The PDK used here is ASAP7 with modified .lib files: the timing, capacitance and power values were changed, while the .lef, .gds and wire RC files are unchanged. All results below are for the modified .lib, and differ from what the original PDK gives.

$ cat src/rtl/toggle_arb_pkg.sv
// Shared types and limits for the toggle-resource round-robin scheduler.
// Latency: n/a (declarations only).
// Backpressure: n/a.
package toggle_arb_pkg;

   localparam int TOGGLE_ARB_MAX_NREQ = 16;

   typedef enum logic [1:0] {
      IDLE  = 2'd0,
      GRANT = 2'd1,
      APPLY = 2'd2,
      RESP  = 2'd3
   } arb_state_t;

endpackage

$ cat src/rtl/toggle_state_fsm.sv
// Two-state toggle resource; in=1 flips the state on the next rising edge.
// Latency: one cycle from in to out.
// Backpressure: none, accepts a flip every cycle.
module toggle_state_fsm #(
   parameter bit RESET_STATE = 1'b1
) (
   input  logic clk,
   input  logic areset,
   input  logic in,
   output logic out
);

   logic state_q;
   logic state_d;

   always_comb begin
      state_d = in ? ~state_q : state_q;
   end

   always_ff @(posedge clk) begin
      if (areset) begin
         state_q <= RESET_STATE;
      end else begin
         state_q <= state_d;
      end
   end

   assign out = state_q;

endmodule

$ cat src/rtl/toggle_arb_sched.sv
// Round-robin scheduler granting exclusive access to one toggle resource; optional hold via TOGGLE_ARB_LOCK_EN.
// Latency: gnt cycles 1-3 after req seen in IDLE, done and post-toggle state_out at cycle 3.
// Backpressure: one transaction per 3 cycles; other requesters wait for their round-robin turn.
module toggle_arb_sched
   import toggle_arb_pkg::*;
#(
   parameter int NREQ        = 4,
   parameter bit RESET_STATE = 1'b1
) (
   input  logic            clk,
   input  logic            areset,
   input  logic [NREQ-1:0] req,
   input  logic [NREQ-1:0] toggle_en,
`ifdef TOGGLE_ARB_LOCK_EN
   input  logic [NREQ-1:0] lock,
`endif
   output logic [NREQ-1:0] gnt,
   output logic            done,
   output logic            state_out,
   output logic            busy
);

   localparam int IW = $clog2(NREQ);

   arb_state_t      state_q, state_d;
   logic [IW-1:0]   idx_q, idx_d;
   logic [IW-1:0]   ptr_q, ptr_d;
   logic            ten_q, ten_d;
   logic            tog_in;
   logic            hold;
   logic [NREQ-1:0] req_arb;
   logic [IW:0]     pick;

   // MSB of the result flags a winner; low bits carry its index.
   function automatic logic [IW:0] rr_pick(input logic [NREQ-1:0] r, input logic [IW-1:0] p);
      logic [IW:0] res;
      int          j;
      res = '0;
      for (int i = 0; i < TOGGLE_ARB_MAX_NREQ; i++) begin
         if (i < NREQ) begin
            j = int'(p) + i;
            if (j >= NREQ) j = j - NREQ;
            if (!res[IW] && r[j]) res = {1'b1, j[IW-1:0]};
         end
      end
      return res;
   endfunction

   function automatic logic [IW-1:0] ptr_inc(input logic [IW-1:0] i);
      if (int'(i) >= NREQ - 1) return '0;
      return i + IW'(1);
   endfunction

   always_ff @(posedge clk) begin
      if (areset) begin
         state_q <= IDLE;
         idx_q   <= '0;
         ptr_q   <= '0;
         ten_q   <= 1'b0;
      end else begin
         state_q <= state_d;
         idx_q   <= idx_d;
         ptr_q   <= ptr_d;
         ten_q   <= ten_d;
      end
   end

   always_comb begin
      state_d = state_q;
      idx_d   = idx_q;
      ptr_d   = ptr_q;
      ten_d   = ten_q;
`ifdef TOGGLE_ARB_LOCK_EN
      hold    = lock[idx_q];
`else
      hold    = 1'b0;
`endif
      // The finishing requester's own req is not a fresh request in RESP.
      req_arb = req;
      if (state_q == RESP) req_arb[idx_q] = 1'b0;
      pick    = rr_pick(req_arb, ptr_q);

      case (state_q)
         IDLE: begin
            if (pick[IW]) begin
               idx_d   = pick[IW-1:0];
               ptr_d   = ptr_inc(pick[IW-1:0]);
               state_d = GRANT;
            end
         end
         GRANT: begin
            ten_d   = toggle_en[idx_q];
            state_d = APPLY;
         end
         APPLY: begin
            state_d = RESP;
         end
         RESP: begin
            if (hold) begin
               state_d = GRANT;
            end else if (pick[IW]) begin
               idx_d   = pick[IW-1:0];
               ptr_d   = ptr_inc(pick[IW-1:0]);
               state_d = GRANT;
            end else begin
               state_d = IDLE;
            end
         end
         default: state_d = IDLE;
      endcase
   end

   always_comb begin
      gnt = '0;
      if (state_q != IDLE) gnt[idx_q] = 1'b1;
      done   = (state_q == RESP);
      busy   = (state_q != IDLE);
      tog_in = (state_q == APPLY) && ten_q;
   end

   toggle_state_fsm #(
      .RESET_STATE (RESET_STATE)
   ) u_toggle (
      .clk    (clk),
      .areset (areset),
      .in     (tog_in),
      .out    (state_out)
   );

endmodule

$ cat config.mk
export PLATFORM = asap7
export DESIGN_NAME = toggle_arb_sched
export DESIGN_NICKNAME = d
export VERILOG_FILES = /design/src/rtl/toggle_arb_pkg.sv /design/src/rtl/toggle_state_fsm.sv /design/src/rtl/toggle_arb_sched.sv
export SDC_FILE = /design/constraint.sdc
export NUM_CORES = 1
export LEC_CHECK = 0
export CELL_PAD_IN_SITES_DETAIL_PLACEMENT = 1
export CELL_PAD_IN_SITES_GLOBAL_PLACEMENT = 2
export CORE_MARGIN = 0.75
export CORE_UTILIZATION = 37
export CORNER = TC
export DETAILED_ROUTE_END_ITERATION = 8
export DONT_BUFFER_PORTS = 1
export PLACE_DENSITY_LB_ADDON = 0.2
export SYNTH_ARGS = -nofsm -noshare
export SYNTH_HDL_FRONTEND = slang
export SYNTH_HIERARCHICAL = 1
export SYNTH_MINIMUM_KEEP_SIZE = 0
export SYNTH_SLANG_ARGS = --single-unit
export TC_NLDM_LIB_FILES = /design/modified/asap7sc7p5t_AO_RVT_TT_nldm_211120.lib /design/modified/asap7sc7p5t_INVBUF_RVT_TT_nldm_220122.lib /design/modified/asap7sc7p5t_OA_RVT_TT_nldm_211120.lib /design/modified/asap7sc7p5t_SIMPLE_RVT_TT_nldm_211120.lib /design/modified/asap7sc7p5t_SEQ_RVT_TT_nldm_220123.lib
$ cat constraint.sdc
# times in ps, capacitances in fF
create_clock -name clk -period 300 [get_ports clk]
set_clock_uncertainty 15 [all_clocks]
set_input_delay 0 -clock clk [delete_from_list [all_inputs] [get_ports clk]]
set_output_delay 0 -clock clk [all_outputs]
set_load 0.5 [all_outputs]
$ cat asap7_excerpts/config.mk
# Some lines of asap7/config.mk
# The design's config.mk overrides what is set with ?=.
export DONT_USE_CELLS          = *x1p*_ASAP7* *xp*_ASAP7*
export DONT_USE_CELLS          += SDF* ICG*
export PLACE_DENSITY ?= 0.60
export MIN_ROUTING_LAYER       ?= M2
export MIN_CLK_ROUTING_LAYER   ?= M4
export MAX_ROUTING_LAYER       ?= M7
$ cat asap7_excerpts/tech.lef
# Some lines of asap7/lef/asap7_tech_1x_201209.lef
LAYER M1
  TYPE ROUTING ;
  DIRECTION VERTICAL ;
  PITCH 0.036 ;
  WIDTH 0.018 ;
END M1
LAYER M2
  TYPE ROUTING ;
  DIRECTION HORIZONTAL ;
  WIDTH 0.018 ;
  PITCH 0.045 0.036 ;
END M2
LAYER M3
  TYPE ROUTING ;
  DIRECTION VERTICAL ;
  PITCH 0.036 ;
  WIDTH 0.018 ;
END M3
LAYER M4
  TYPE ROUTING ;
  DIRECTION HORIZONTAL ;
  PITCH 0.048 ;
  WIDTH 0.024 ;
END M4
LAYER M5
  TYPE ROUTING ;
  DIRECTION VERTICAL ;
  PITCH 0.048 ;
  WIDTH 0.024 ;
END M5
LAYER M6
  TYPE ROUTING ;
  DIRECTION HORIZONTAL ;
  PITCH 0.064 ;
  WIDTH 0.032 ;
END M6
LAYER M7
  TYPE ROUTING ;
  DIRECTION VERTICAL ;
  PITCH 0.064 ;
  WIDTH 0.032 ;
  TYPE ROUTING ;
  DIRECTION VERTICAL ;
END M7
# Some lines of asap7/lef/asap7sc7p5t_28_R_1x_220121a.lef
SITE asap7sc7p5t
  CLASS CORE ;
  SIZE 0.054 BY 0.270 ;
END asap7sc7p5t
$ cat asap7_excerpts/setRC.tcl
# Some lines of asap7/setRC.tcl
# Resistance in kohm and capacitance in fF, per um of wire. Final timing uses extracted values instead.
set_layer_rc -layer M2 -resistance 4.62311E-02 -capacitance 1.84542E-01
set_layer_rc -layer M3 -resistance 3.63251E-02 -capacitance 1.53955E-01
set_layer_rc -layer M4 -resistance 2.03083E-02 -capacitance 1.89434E-01
set_layer_rc -layer M5 -resistance 1.93005E-02 -capacitance 1.71593E-01
set_layer_rc -layer M6 -resistance 1.18619E-02 -capacitance 1.76146E-01
set_layer_rc -layer M7 -resistance 1.25311E-02 -capacitance 1.47030E-01
set_wire_rc -signal -resistance 3.23151E-02 -capacitance 1.73323E-01
set_wire_rc -clock -resistance 5.13971E-02 -capacitance 1.44549E-01
$ cat asap7_excerpts/modified/cells.lib
/* modified .lib (not the original values) */
/* An excerpt, not the whole library; the values are the modified ones that the flow read. Cells:
   for some kinds of gate, the type with the most instances after synthesis. Some cells of the worst
   setup path after synthesis are included. Some of that path's arcs have their delay table, with
   only the index points near the path's slews and loads. Further tables are examples, with their
   first few index points only. All files have the units and conditions of the first. Everything
   else is left out. */
/* /design/modified/asap7sc7p5t_AO_RVT_TT_nldm_211120.lib (modified) */
library (asap7sc7p5t_AO_RVT_TT_nldm_211120) {
  delay_model : table_lookup;
  capacitive_load_unit (1,ff);
  leakage_power_unit : "1pW";
  time_unit : "1ps";
  voltage_unit : "1V";
  input_threshold_pct_fall : 50;
  input_threshold_pct_rise : 50;
  nom_voltage : 0.7;
  output_threshold_pct_fall : 50;
  output_threshold_pct_rise : 50;
  slew_lower_threshold_pct_fall : 10;
  slew_lower_threshold_pct_rise : 10;
  slew_upper_threshold_pct_fall : 90;
  slew_upper_threshold_pct_rise : 90;
  lu_table_template (delay_template_7x7_x1) {
    variable_1 : input_net_transition;
    variable_2 : total_output_net_capacitance;
  }
  power_lut_template (power_template_7x7_x1) {
    variable_1 : input_transition_time;
    variable_2 : total_output_net_capacitance;
  }
  cell (AO21x1_ASAP7_75t_R) {
    area : 0.08748;
    leakage_power () {
      value : 138.32;
    }
    pin (Y) {
      direction : output;
      function : "(A1 * A2) + (B)";
      timing () {
        related_pin : "A1";
        timing_sense : positive_unate;
        timing_type : combinational;
        cell_rise (delay_template_7x7_x1) {
          index_1 ("5, 10");
          index_2 ("0.72, 1.44");
          values ( \
            "15.6505, 18.7223", \
            "16.6904, 19.7607" \
          );
        }
      }
      internal_power () {
        related_pin : "B";
        when : "(!A1 * !A2)";
        rise_power (power_template_7x7_x1) {
          index_1 ("5, 10, 20");
          index_2 ("0.72, 1.44");
          values ( \
            "0.139479, 0.145074", \
            "0.133739, 0.139017", \
            "0.128114, 0.132562" \
          );
        }
      }
    }
    pin (A1) {
      direction : input;
      capacitance : 0.728393;
    }
    pin (A2) {
      direction : input;
      capacitance : 0.746726;
    }
    pin (B) {
      direction : input;
      capacitance : 0.747665;
    }
  }
}
/* /design/modified/asap7sc7p5t_INVBUF_RVT_TT_nldm_220122.lib (modified) */
library (asap7sc7p5t_INVBUF_RVT_TT_nldm_211120) {
  lu_table_template (delay_template_7x7_x1) {
    variable_1 : input_net_transition;
    variable_2 : total_output_net_capacitance;
  }
  cell (BUFx6f_ASAP7_75t_R) {
    area : 0.1458;
    leakage_power () {
      value : 487.034;
    }
    pin (Y) {
      direction : output;
      function : "A";
      timing () {
        related_pin : "A";
        timing_sense : positive_unate;
        timing_type : combinational;
        cell_rise (delay_template_7x7_x1) {
          index_1 ("5, 10, 20");
          index_2 ("2.88, 5.76");
          values ( \
            "8.96023, 10.4373", \
            "10.0161, 11.4902", \
            "12.0326, 13.5006" \
          );
        }
      }
    }
    pin (A) {
      direction : input;
      capacitance : 1.57576;
    }
  }
  cell (INVx1_ASAP7_75t_R) {
    area : 0.04374;
    leakage_power () {
      value : 55.7631;
    }
    pin (Y) {
      direction : output;
      function : "!A";
      timing () {
        related_pin : "A";
        timing_sense : negative_unate;
        timing_type : combinational;
        cell_rise (delay_template_7x7_x1) {
          index_1 ("5, 10, 20");
          index_2 ("0.72, 1.44, 2.88");
          values ( \
            "6.90715, 9.84125, 15.5755", \
            "8.69936, 11.6159, 17.3129", \
            "11.5932, 15.2686, 21.1646" \
          );
        }
      }
    }
    pin (A) {
      direction : input;
      capacitance : 0.588932;
    }
  }
}
/* /design/modified/asap7sc7p5t_OA_RVT_TT_nldm_211120.lib (modified) */
library (asap7sc7p5t_OA_RVT_TT_nldm_211120) {
  lu_table_template (delay_template_7x7_x1) {
    variable_1 : input_net_transition;
    variable_2 : total_output_net_capacitance;
  }
  cell (OA21x2_ASAP7_75t_R) {
    area : 0.10206;
    leakage_power () {
      value : 186.713;
    }
    pin (Y) {
      direction : output;
      function : "(A1 * B) + (A2 * B)";
      timing () {
        related_pin : "A2";
        timing_sense : positive_unate;
        timing_type : combinational;
        cell_fall (delay_template_7x7_x1) {
          index_1 ("20, 40");
          index_2 ("1.44, 2.88");
          values ( \
            "18.6538, 20.9396", \
            "22.6261, 24.925" \
          );
        }
      }
    }
    pin (A1) {
      direction : input;
      capacitance : 0.52695;
    }
    pin (A2) {
      direction : input;
      capacitance : 0.555646;
    }
    pin (B) {
      direction : input;
      capacitance : 0.544021;
    }
  }
}
/* /design/modified/asap7sc7p5t_SIMPLE_RVT_TT_nldm_211120.lib (modified) */
library (asap7sc7p5t_SIMPLE_RVT_TT_nldm_211120) {
  lu_table_template (delay_template_7x7_x1) {
    variable_1 : input_net_transition;
    variable_2 : total_output_net_capacitance;
  }
  power_lut_template (power_template_7x7_x1) {
    variable_1 : input_transition_time;
    variable_2 : total_output_net_capacitance;
  }
  cell (AND3x1_ASAP7_75t_R) {
    area : 0.08748;
    leakage_power () {
      value : 191.444;
    }
    pin (Y) {
      direction : output;
      function : "(A * B * C)";
      internal_power () {
        related_pin : "C";
        rise_power (power_template_7x7_x1) {
          index_1 ("5, 10");
          index_2 ("0.72, 1.44");
          values ( \
            "0.0971113, 0.101347", \
            "0.0939179, 0.0979599" \
          );
        }
      }
    }
    pin (A) {
      direction : input;
      capacitance : 0.695911;
    }
    pin (B) {
      direction : input;
      capacitance : 0.652558;
    }
    pin (C) {
      direction : input;
      capacitance : 0.651702;
    }
  }
  cell (AND3x2_ASAP7_75t_R) {
    area : 0.10206;
    pin (Y) {
      direction : output;
      function : "(A * B * C)";
      timing () {
        related_pin : "B";
        timing_sense : positive_unate;
        timing_type : combinational;
        cell_rise (delay_template_7x7_x1) {
          index_1 ("5, 10, 20");
          index_2 ("1.44, 2.88");
          values ( \
            "19.8118, 22.8096", \
            "20.6322, 23.6363", \
            "22.2803, 25.2715" \
          );
        }
      }
    }
    pin (A) {
      direction : input;
      capacitance : 0.69674;
    }
    pin (B) {
      direction : input;
      capacitance : 0.64995;
    }
    pin (C) {
      direction : input;
      capacitance : 0.689255;
    }
  }
  cell (MAJx3_ASAP7_75t_R) {
    area : 0.1458;
    leakage_power () {
      value : 257.713;
    }
    pin (Y) {
      direction : output;
      function : "(A * B) + (A * C) + (B * C)";
      timing () {
        related_pin : "A";
        timing_sense : positive_unate;
        timing_type : combinational;
        cell_rise (delay_template_7x7_x1) {
          index_1 ("5, 10");
          index_2 ("1.44, 2.88, 5.76");
          values ( \
            "16.1601, 18.2261, 21.6213", \
            "17.1501, 19.2138, 22.6062" \
          );
        }
      }
    }
    pin (A) {
      direction : input;
      capacitance : 0.561197;
    }
    pin (B) {
      direction : input;
      capacitance : 1.06109;
    }
    pin (C) {
      direction : input;
      capacitance : 0.90102;
    }
  }
  cell (NAND2x1_ASAP7_75t_R) {
    area : 0.08748;
    leakage_power () {
      value : 126.817;
    }
    pin (Y) {
      direction : output;
      function : "(!A) + (!B)";
    }
    pin (A) {
      direction : input;
      capacitance : 1.18822;
    }
    pin (B) {
      direction : input;
      capacitance : 1.1884;
    }
  }
  cell (NAND2x2_ASAP7_75t_R) {
    area : 0.1458;
    pin (Y) {
      direction : output;
      function : "(!A) + (!B)";
      timing () {
        related_pin : "A";
        timing_sense : negative_unate;
        timing_type : combinational;
        cell_rise (delay_template_7x7_x1) {
          index_1 ("20, 40");
          index_2 ("2.88, 5.76");
          values ( \
            "13.4568, 17.6658", \
            "18.204, 23.102" \
          );
        }
      }
    }
    pin (A) {
      direction : input;
      capacitance : 2.30646;
    }
    pin (B) {
      direction : input;
      capacitance : 2.44742;
    }
  }
  cell (NOR3x1_ASAP7_75t_R) {
    area : 0.16038;
    leakage_power () {
      value : 140.529;
    }
    pin (Y) {
      direction : output;
      function : "(!A * !B * !C)";
      timing () {
        related_pin : "A";
        timing_sense : negative_unate;
        timing_type : combinational;
        cell_rise (delay_template_7x7_x1) {
          index_1 ("5, 10");
          index_2 ("0.72, 1.44");
          values ( \
            "8.79682, 11.6651", \
            "10.0897, 13.0375" \
          );
        }
      }
    }
    pin (A) {
      direction : input;
      capacitance : 1.39479;
    }
    pin (B) {
      direction : input;
      capacitance : 1.3549;
    }
    pin (C) {
      direction : input;
      capacitance : 1.30931;
    }
  }
  cell (OR2x2_ASAP7_75t_R) {
    area : 0.08748;
    leakage_power () {
      value : 273.339;
    }
    pin (Y) {
      direction : output;
      function : "(A) + (B)";
    }
    pin (A) {
      direction : input;
      capacitance : 0.623262;
    }
    pin (B) {
      direction : input;
      capacitance : 0.64054;
    }
  }
  cell (OR4x2_ASAP7_75t_R) {
    area : 0.11664;
    pin (Y) {
      direction : output;
      function : "(A) + (B) + (C) + (D)";
      timing () {
        related_pin : "B";
        timing_sense : positive_unate;
        timing_type : combinational;
        cell_fall (delay_template_7x7_x1) {
          index_1 ("5, 10");
          index_2 ("2.88, 5.76");
          values ( \
            "48.7799, 56.3361", \
            "49.8646, 57.4" \
          );
        }
      }
    }
    pin (A) {
      direction : input;
      capacitance : 0.73093;
    }
    pin (B) {
      direction : input;
      capacitance : 0.67844;
    }
    pin (C) {
      direction : input;
      capacitance : 0.674439;
    }
    pin (D) {
      direction : input;
      capacitance : 0.695858;
    }
  }
  cell (XNOR2x1_ASAP7_75t_R) {
    area : 0.17496;
    leakage_power () {
      value : 341.552;
    }
    pin (Y) {
      direction : output;
      function : "(A * B) + (!A * !B)";
      timing () {
        related_pin : "A";
        timing_sense : positive_unate;
        timing_type : combinational;
        when : "B";
        cell_rise (delay_template_7x7_x1) {
          index_1 ("5, 10, 20");
          index_2 ("0.72, 1.44, 2.88");
          values ( \
            "16.3919, 18.2397, 21.1883", \
            "17.6126, 19.3792, 22.3956", \
            "20.2748, 22.0325, 25.0842" \
          );
        }
      }
    }
    pin (A) {
      direction : input;
      capacitance : 1.88425;
    }
    pin (B) {
      direction : input;
      capacitance : 1.88027;
    }
  }
}
/* /design/modified/asap7sc7p5t_SEQ_RVT_TT_nldm_220123.lib (modified) */
library (asap7sc7p5t_SEQ_RVT_TT_nldm_220123) {
  lu_table_template (delay_template_7x7) {
    variable_1 : input_net_transition;
    variable_2 : total_output_net_capacitance;
  }
  power_lut_template (passive_power_template_7x1) {
    variable_1 : input_transition_time;
  }
  cell (DFFHQNx1_ASAP7_75t_R) {
    area : 0.2916;
    leakage_power () {
      value : 238.926;
    }
    pin (QN) {
      direction : output;
      function : "IQN";
      timing () {
        related_pin : "CLK";
        timing_sense : non_unate;
        timing_type : rising_edge;
        cell_fall (delay_template_7x7) {
          index_1 ("5, 10");
          index_2 ("2.88, 5.76");
          values ( \
            "53.6399, 64.9478", \
            "55.2216, 66.5299" \
          );
        }
      }
    }
    pin (CLK) {
      direction : input;
      capacitance : 0.655136;
      internal_power () {
        when : "(!D * !QN)";
        fall_power (passive_power_template_7x1) {
          index_1 ("5, 10, 20");
          values ( \
            "0.70582, 0.701598, 0.694342" \
          );
        }
      }
    }
    pin (D) {
      direction : input;
      capacitance : 0.771174;
    }
    ff (IQN,IQNN) {
      clocked_on : "CLK";
      next_state : "!D";
    }
  }
}
The following results are with the modified .lib, not the original.
Cells and area after synthesis, for the excerpt's cell types:

Instances and area
* INVx1: number 10, area 0.437 um2
* AND3x1: number 9, area 0.787 um2
* DFFHQNx1: number 8, area 2.333 um2
* AO21x1: number 6, area 0.525 um2
* OA21x2: number 5, area 0.510 um2
* OR2x2: number 3, area 0.262 um2
* BUFx6f: number 2, area 0.292 um2
* NAND2x1: number 2, area 0.175 um2
* XNOR2x1: number 1, area 0.175 um2
* NOR3x1: number 1, area 0.160 um2
* MAJx3: number 1, area 0.146 um2
* NAND2x2: number 1, area 0.146 um2
* OR4x2: number 1, area 0.117 um2
* AND3x2: number 1, area 0.102 um2
* types not in the excerpt (17): number 25, area 3.047 um2
* total: number 76, area 9.215 um2

Worst setup path after synthesis, arc by arc:

No wires, ideal clock.

* path type: register to register
* launch clock arrival: 0.0 ps

Arc by arc
* DFFHQNx1: pins CLK->QN, transitions rise->fall, slew at the input 0.0 ps, load 4.96 fF, arc delay 60.2 ps, output arrival 60.2 ps
* OR3x1: pins B->Y, transitions fall->fall, slew at the input 43.8 ps, load 2.92 fF, arc delay 46.8 ps, output arrival 107.0 ps
* OA21x2: pins A2->Y, transitions fall->fall, slew at the input 27.4 ps, load 1.78 fF, arc delay 20.7 ps, output arrival 127.7 ps
* OR4x2: pins B->Y, transitions fall->fall, slew at the input 8.4 ps, load 5.27 fF, arc delay 55.8 ps, output arrival 183.5 ps
* NAND2x2: pins A->Y, transitions fall->rise, slew at the input 31.5 ps, load 3.27 fF, arc delay 16.8 ps, output arrival 200.3 ps
* OR3x2: pins A->Y, transitions rise->rise, slew at the input 18.6 ps, load 2.09 fF, arc delay 21.8 ps, output arrival 222.1 ps
* AND3x2: pins B->Y, transitions rise->rise, slew at the input 13.3 ps, load 0.77 fF, arc delay 19.8 ps, output arrival 241.9 ps

* arrival: 241.9 ps
* data required time: 269.5 ps
* slack: 27.7 ps

The following results are with the modified .lib, not the original.
==> metrics.txt <==
outcome=finished, final reports clean; power per cell area=13900 nW/µm²; Max VDD drop=4880 µV; CP dominant cell by count=OR2x2; Max-cap violations=0; slowest stage delay, CP=45 ps; DP HPWL=143 µm; total die area=42.1 µm²; Syn Inst Count=76; Worst Hold Class=in2reg; busiest grt layer=M3; non-filler cells, final=122; main combinational cell family by area after synthesis=compound AO/OA/AOI/OAI gates; WP data required=299 ps; first-pass GRT wire length=316 µm; placed instance area=10.2 µm²; post-synthesis adder-cell area fraction=1.58%; port buffer count=0; Synth Register Bits=8; post_cts resized=0; Initial Utilization=38.2%; Slowest-stage cell, CP=DFFHQNx1; Longest Clk Path Bufs=2; Worst EP arrival=273 ps; Synth area leader=DFFHQNx1; M4 Usage GRT=3.02%; Async S/R FF share, synth=0%; routed vias=686; # nets final=98; worst rel slew slack=87.1%; GR Util M2=12.0%; Highest Clock Rate=3650 MHz; row cnt=18; post-synthesis xor/xnor area fraction=3.64%; Syn-to-layout area delta=18.2%; Synth cell types=31; WL final=182 µm; Vert. Die Dim=6.49 µm; P_leak=10.7 nW; clock sinks=8; Die Wd=6.49 µm; GR Util M3=12.1%; Syn Std Cell Area=9.22 µm²; fraction of layout cells with a size suffix above 1=47.7%; # diodes=0; setup TNS=0 ps; Ys Warns=33; final setup vio count=0; # DRC=0; CP top delay family=simple AND/OR/NAND/NOR gates; Layout fillers=177; crit end category=flip-flop; grt total ovfl=0; Iteration-0 DRC Markers=9; Routed Antenna Nets=0; simple-gate share of the synthesized area=27.2%; via/cell ratio=5.62; sequential fraction of the synthesis area=25.3%; Crit Path Category=reg2reg; worst path cell trace=BUFx3 -> OR2x2 -> OR2x2 -> AO32x1 -> AO22x2 -> OR3x2 -> AOI21x1 -> BUFx2; Clock transition at path regs=12 ps; Worst-Margin Slew=41.2 ps; post-synth top area share=25.3%; Buf+Inv Stages, Crit Path=2; Clock Root Buffer=BUFx2; # IOs=17; First-pass DRT Iterations=2; compound-cell area share of the yosys netlist=32.0%; Slew Viols, Final=0; RSZ-0062 raised after global routing=no; largest net degree at the start of global routing=9; placed insts=112; H-Tree Depth=1; most frequent cells in the layout=10 x INVx1, 10 x BUFx2, 9 x AND3x1, 8 x DFFHQNx1, 6 x AO21x1; CTS tree=built; core region area=24.1 µm²; DR WL/cell=1.49 µm; Final Cycle Share=91.4%; syn nets=86; Final Hold Viols=0; Num CTS Buffers=3; Worst setup SP type=flip-flop; Mean Syn Cell Area=0.121 µm²; number of global-route vias before repair=758; main area contributors after synthesis=DFFHQNx1 25%, AND3x1 8.5%, AO21x1 5.7%; GP Congestion=0.502; GRT Resource Usage Total=6.01%; post-layout minimum cycle time=274 ps; ys flop type=DFFHQNx1; CP Max Fanout=8; Final Cell Area=10.9 µm²; Worst-Skew Late Latency=24 ps
worst paths after layout:
kind                                    end                      start  depth (start not counted)  slack, ps
hold reg to reg   u_toggle/out$_SDFFE_PP1P_  u_toggle/out$_SDFFE_PP1P_                          2         57
hold / removal        idx_q[1]$_SDFFE_PP0P_                     req[3]                          4          1
setup reg to reg      idx_q[0]$_SDFFE_PP0P_    state_q[0]$_SDFFE_PP0P_                          8         26
setup / recovery      idx_q[0]$_SDFFE_PP0P_    state_q[0]$_SDFFE_PP0P_                          8         26
cell families after synthesis:
| kind of cell | count (synthesis) |
|---|---|
| buffers and inverters | 15 |
| adders and majority gates | 1 |
| and+or+nand+nor | 26 |
| xor gates and xnor gates | 2 |
| AOI/OAI and AO/OA | 24 |
| DFF | 8 |
metal layers:
layer	wire, µm	vias to the layer above
M1	-	285
M2	72	364
M3	90	24
M4	9	13
M5	10	0
M6	0	0
M7	0	-
sequential cells by signal, indices dropped and copies added, names as in the netlist:
register / flops
u_toggle/out: 1
ten_q: 1
ptr_q: 2
state_q: 2
idx_q: 2
cell usage after synthesis (all sizes together), types with 3 or more instances:
library cell	count
INV	11
OR2	3
AOI21	3
OA21	5
AO21	6
AND3	10
NAND2	3
BUF	4
DFFHQN	8
AND2	4
report_power, final:
part           internal (mW)  total [mW]  switching [mW]
Combinational         0.0336      0.0699          0.0362
Sequential            0.0508      0.0561         0.00524
Clock                 0.0122      0.0256          0.0134
Total                 0.0966       0.152          0.0549
through the flow:
stage               setup WS (ps)  hold slack, ps  total power, mW  util, %
floorplan                    27.7           -19.3            0.119        -
global placement             32.1           -18.3            0.124     42.1
detailed placement           27.9           -18.2            0.124     42.1
CTS                          27.1           0.442            0.152     45.1
global route                 17.7            1.53            0.157     45.1
finish                       25.8            1.23            0.152     45.1
cell type report:
| class | count | area, µm² | share of cell area [%] |
|---|---|---|---|
| multi-input combinational | 53 | 5.93 | 54.5 |
| clock buffer | 3 | 0.219 | 2.01 |
| sequential | 8 | 2.33 | 21.4 |
| tap | 36 | 1.05 | 9.64 |
| inverter | 11 | 0.496 | 4.55 |
| timing repair buffer | 11 | 0.860 | 7.90 |
timing repair:
| action | CTS | global route |
|---|---|---|
| hold buffers | 7 | 0 |
| hold endpoints to repair | 8 | 0 |
| setup endpoints to repair | 0 | 0 |
| setup buffers | 0 | 0 |
worst register-to-register path: stages, from the launching register on:
cell,delay (ps)
DFFHQNx1,45
BUFx3,17
OR2x2,32
OR2x2,28
AO32x1,31
AO22x2,30
OR3x2,41
AOI21x1,13
BUFx2,12
No activity file was read; power rests on OpenSTA's default activity.
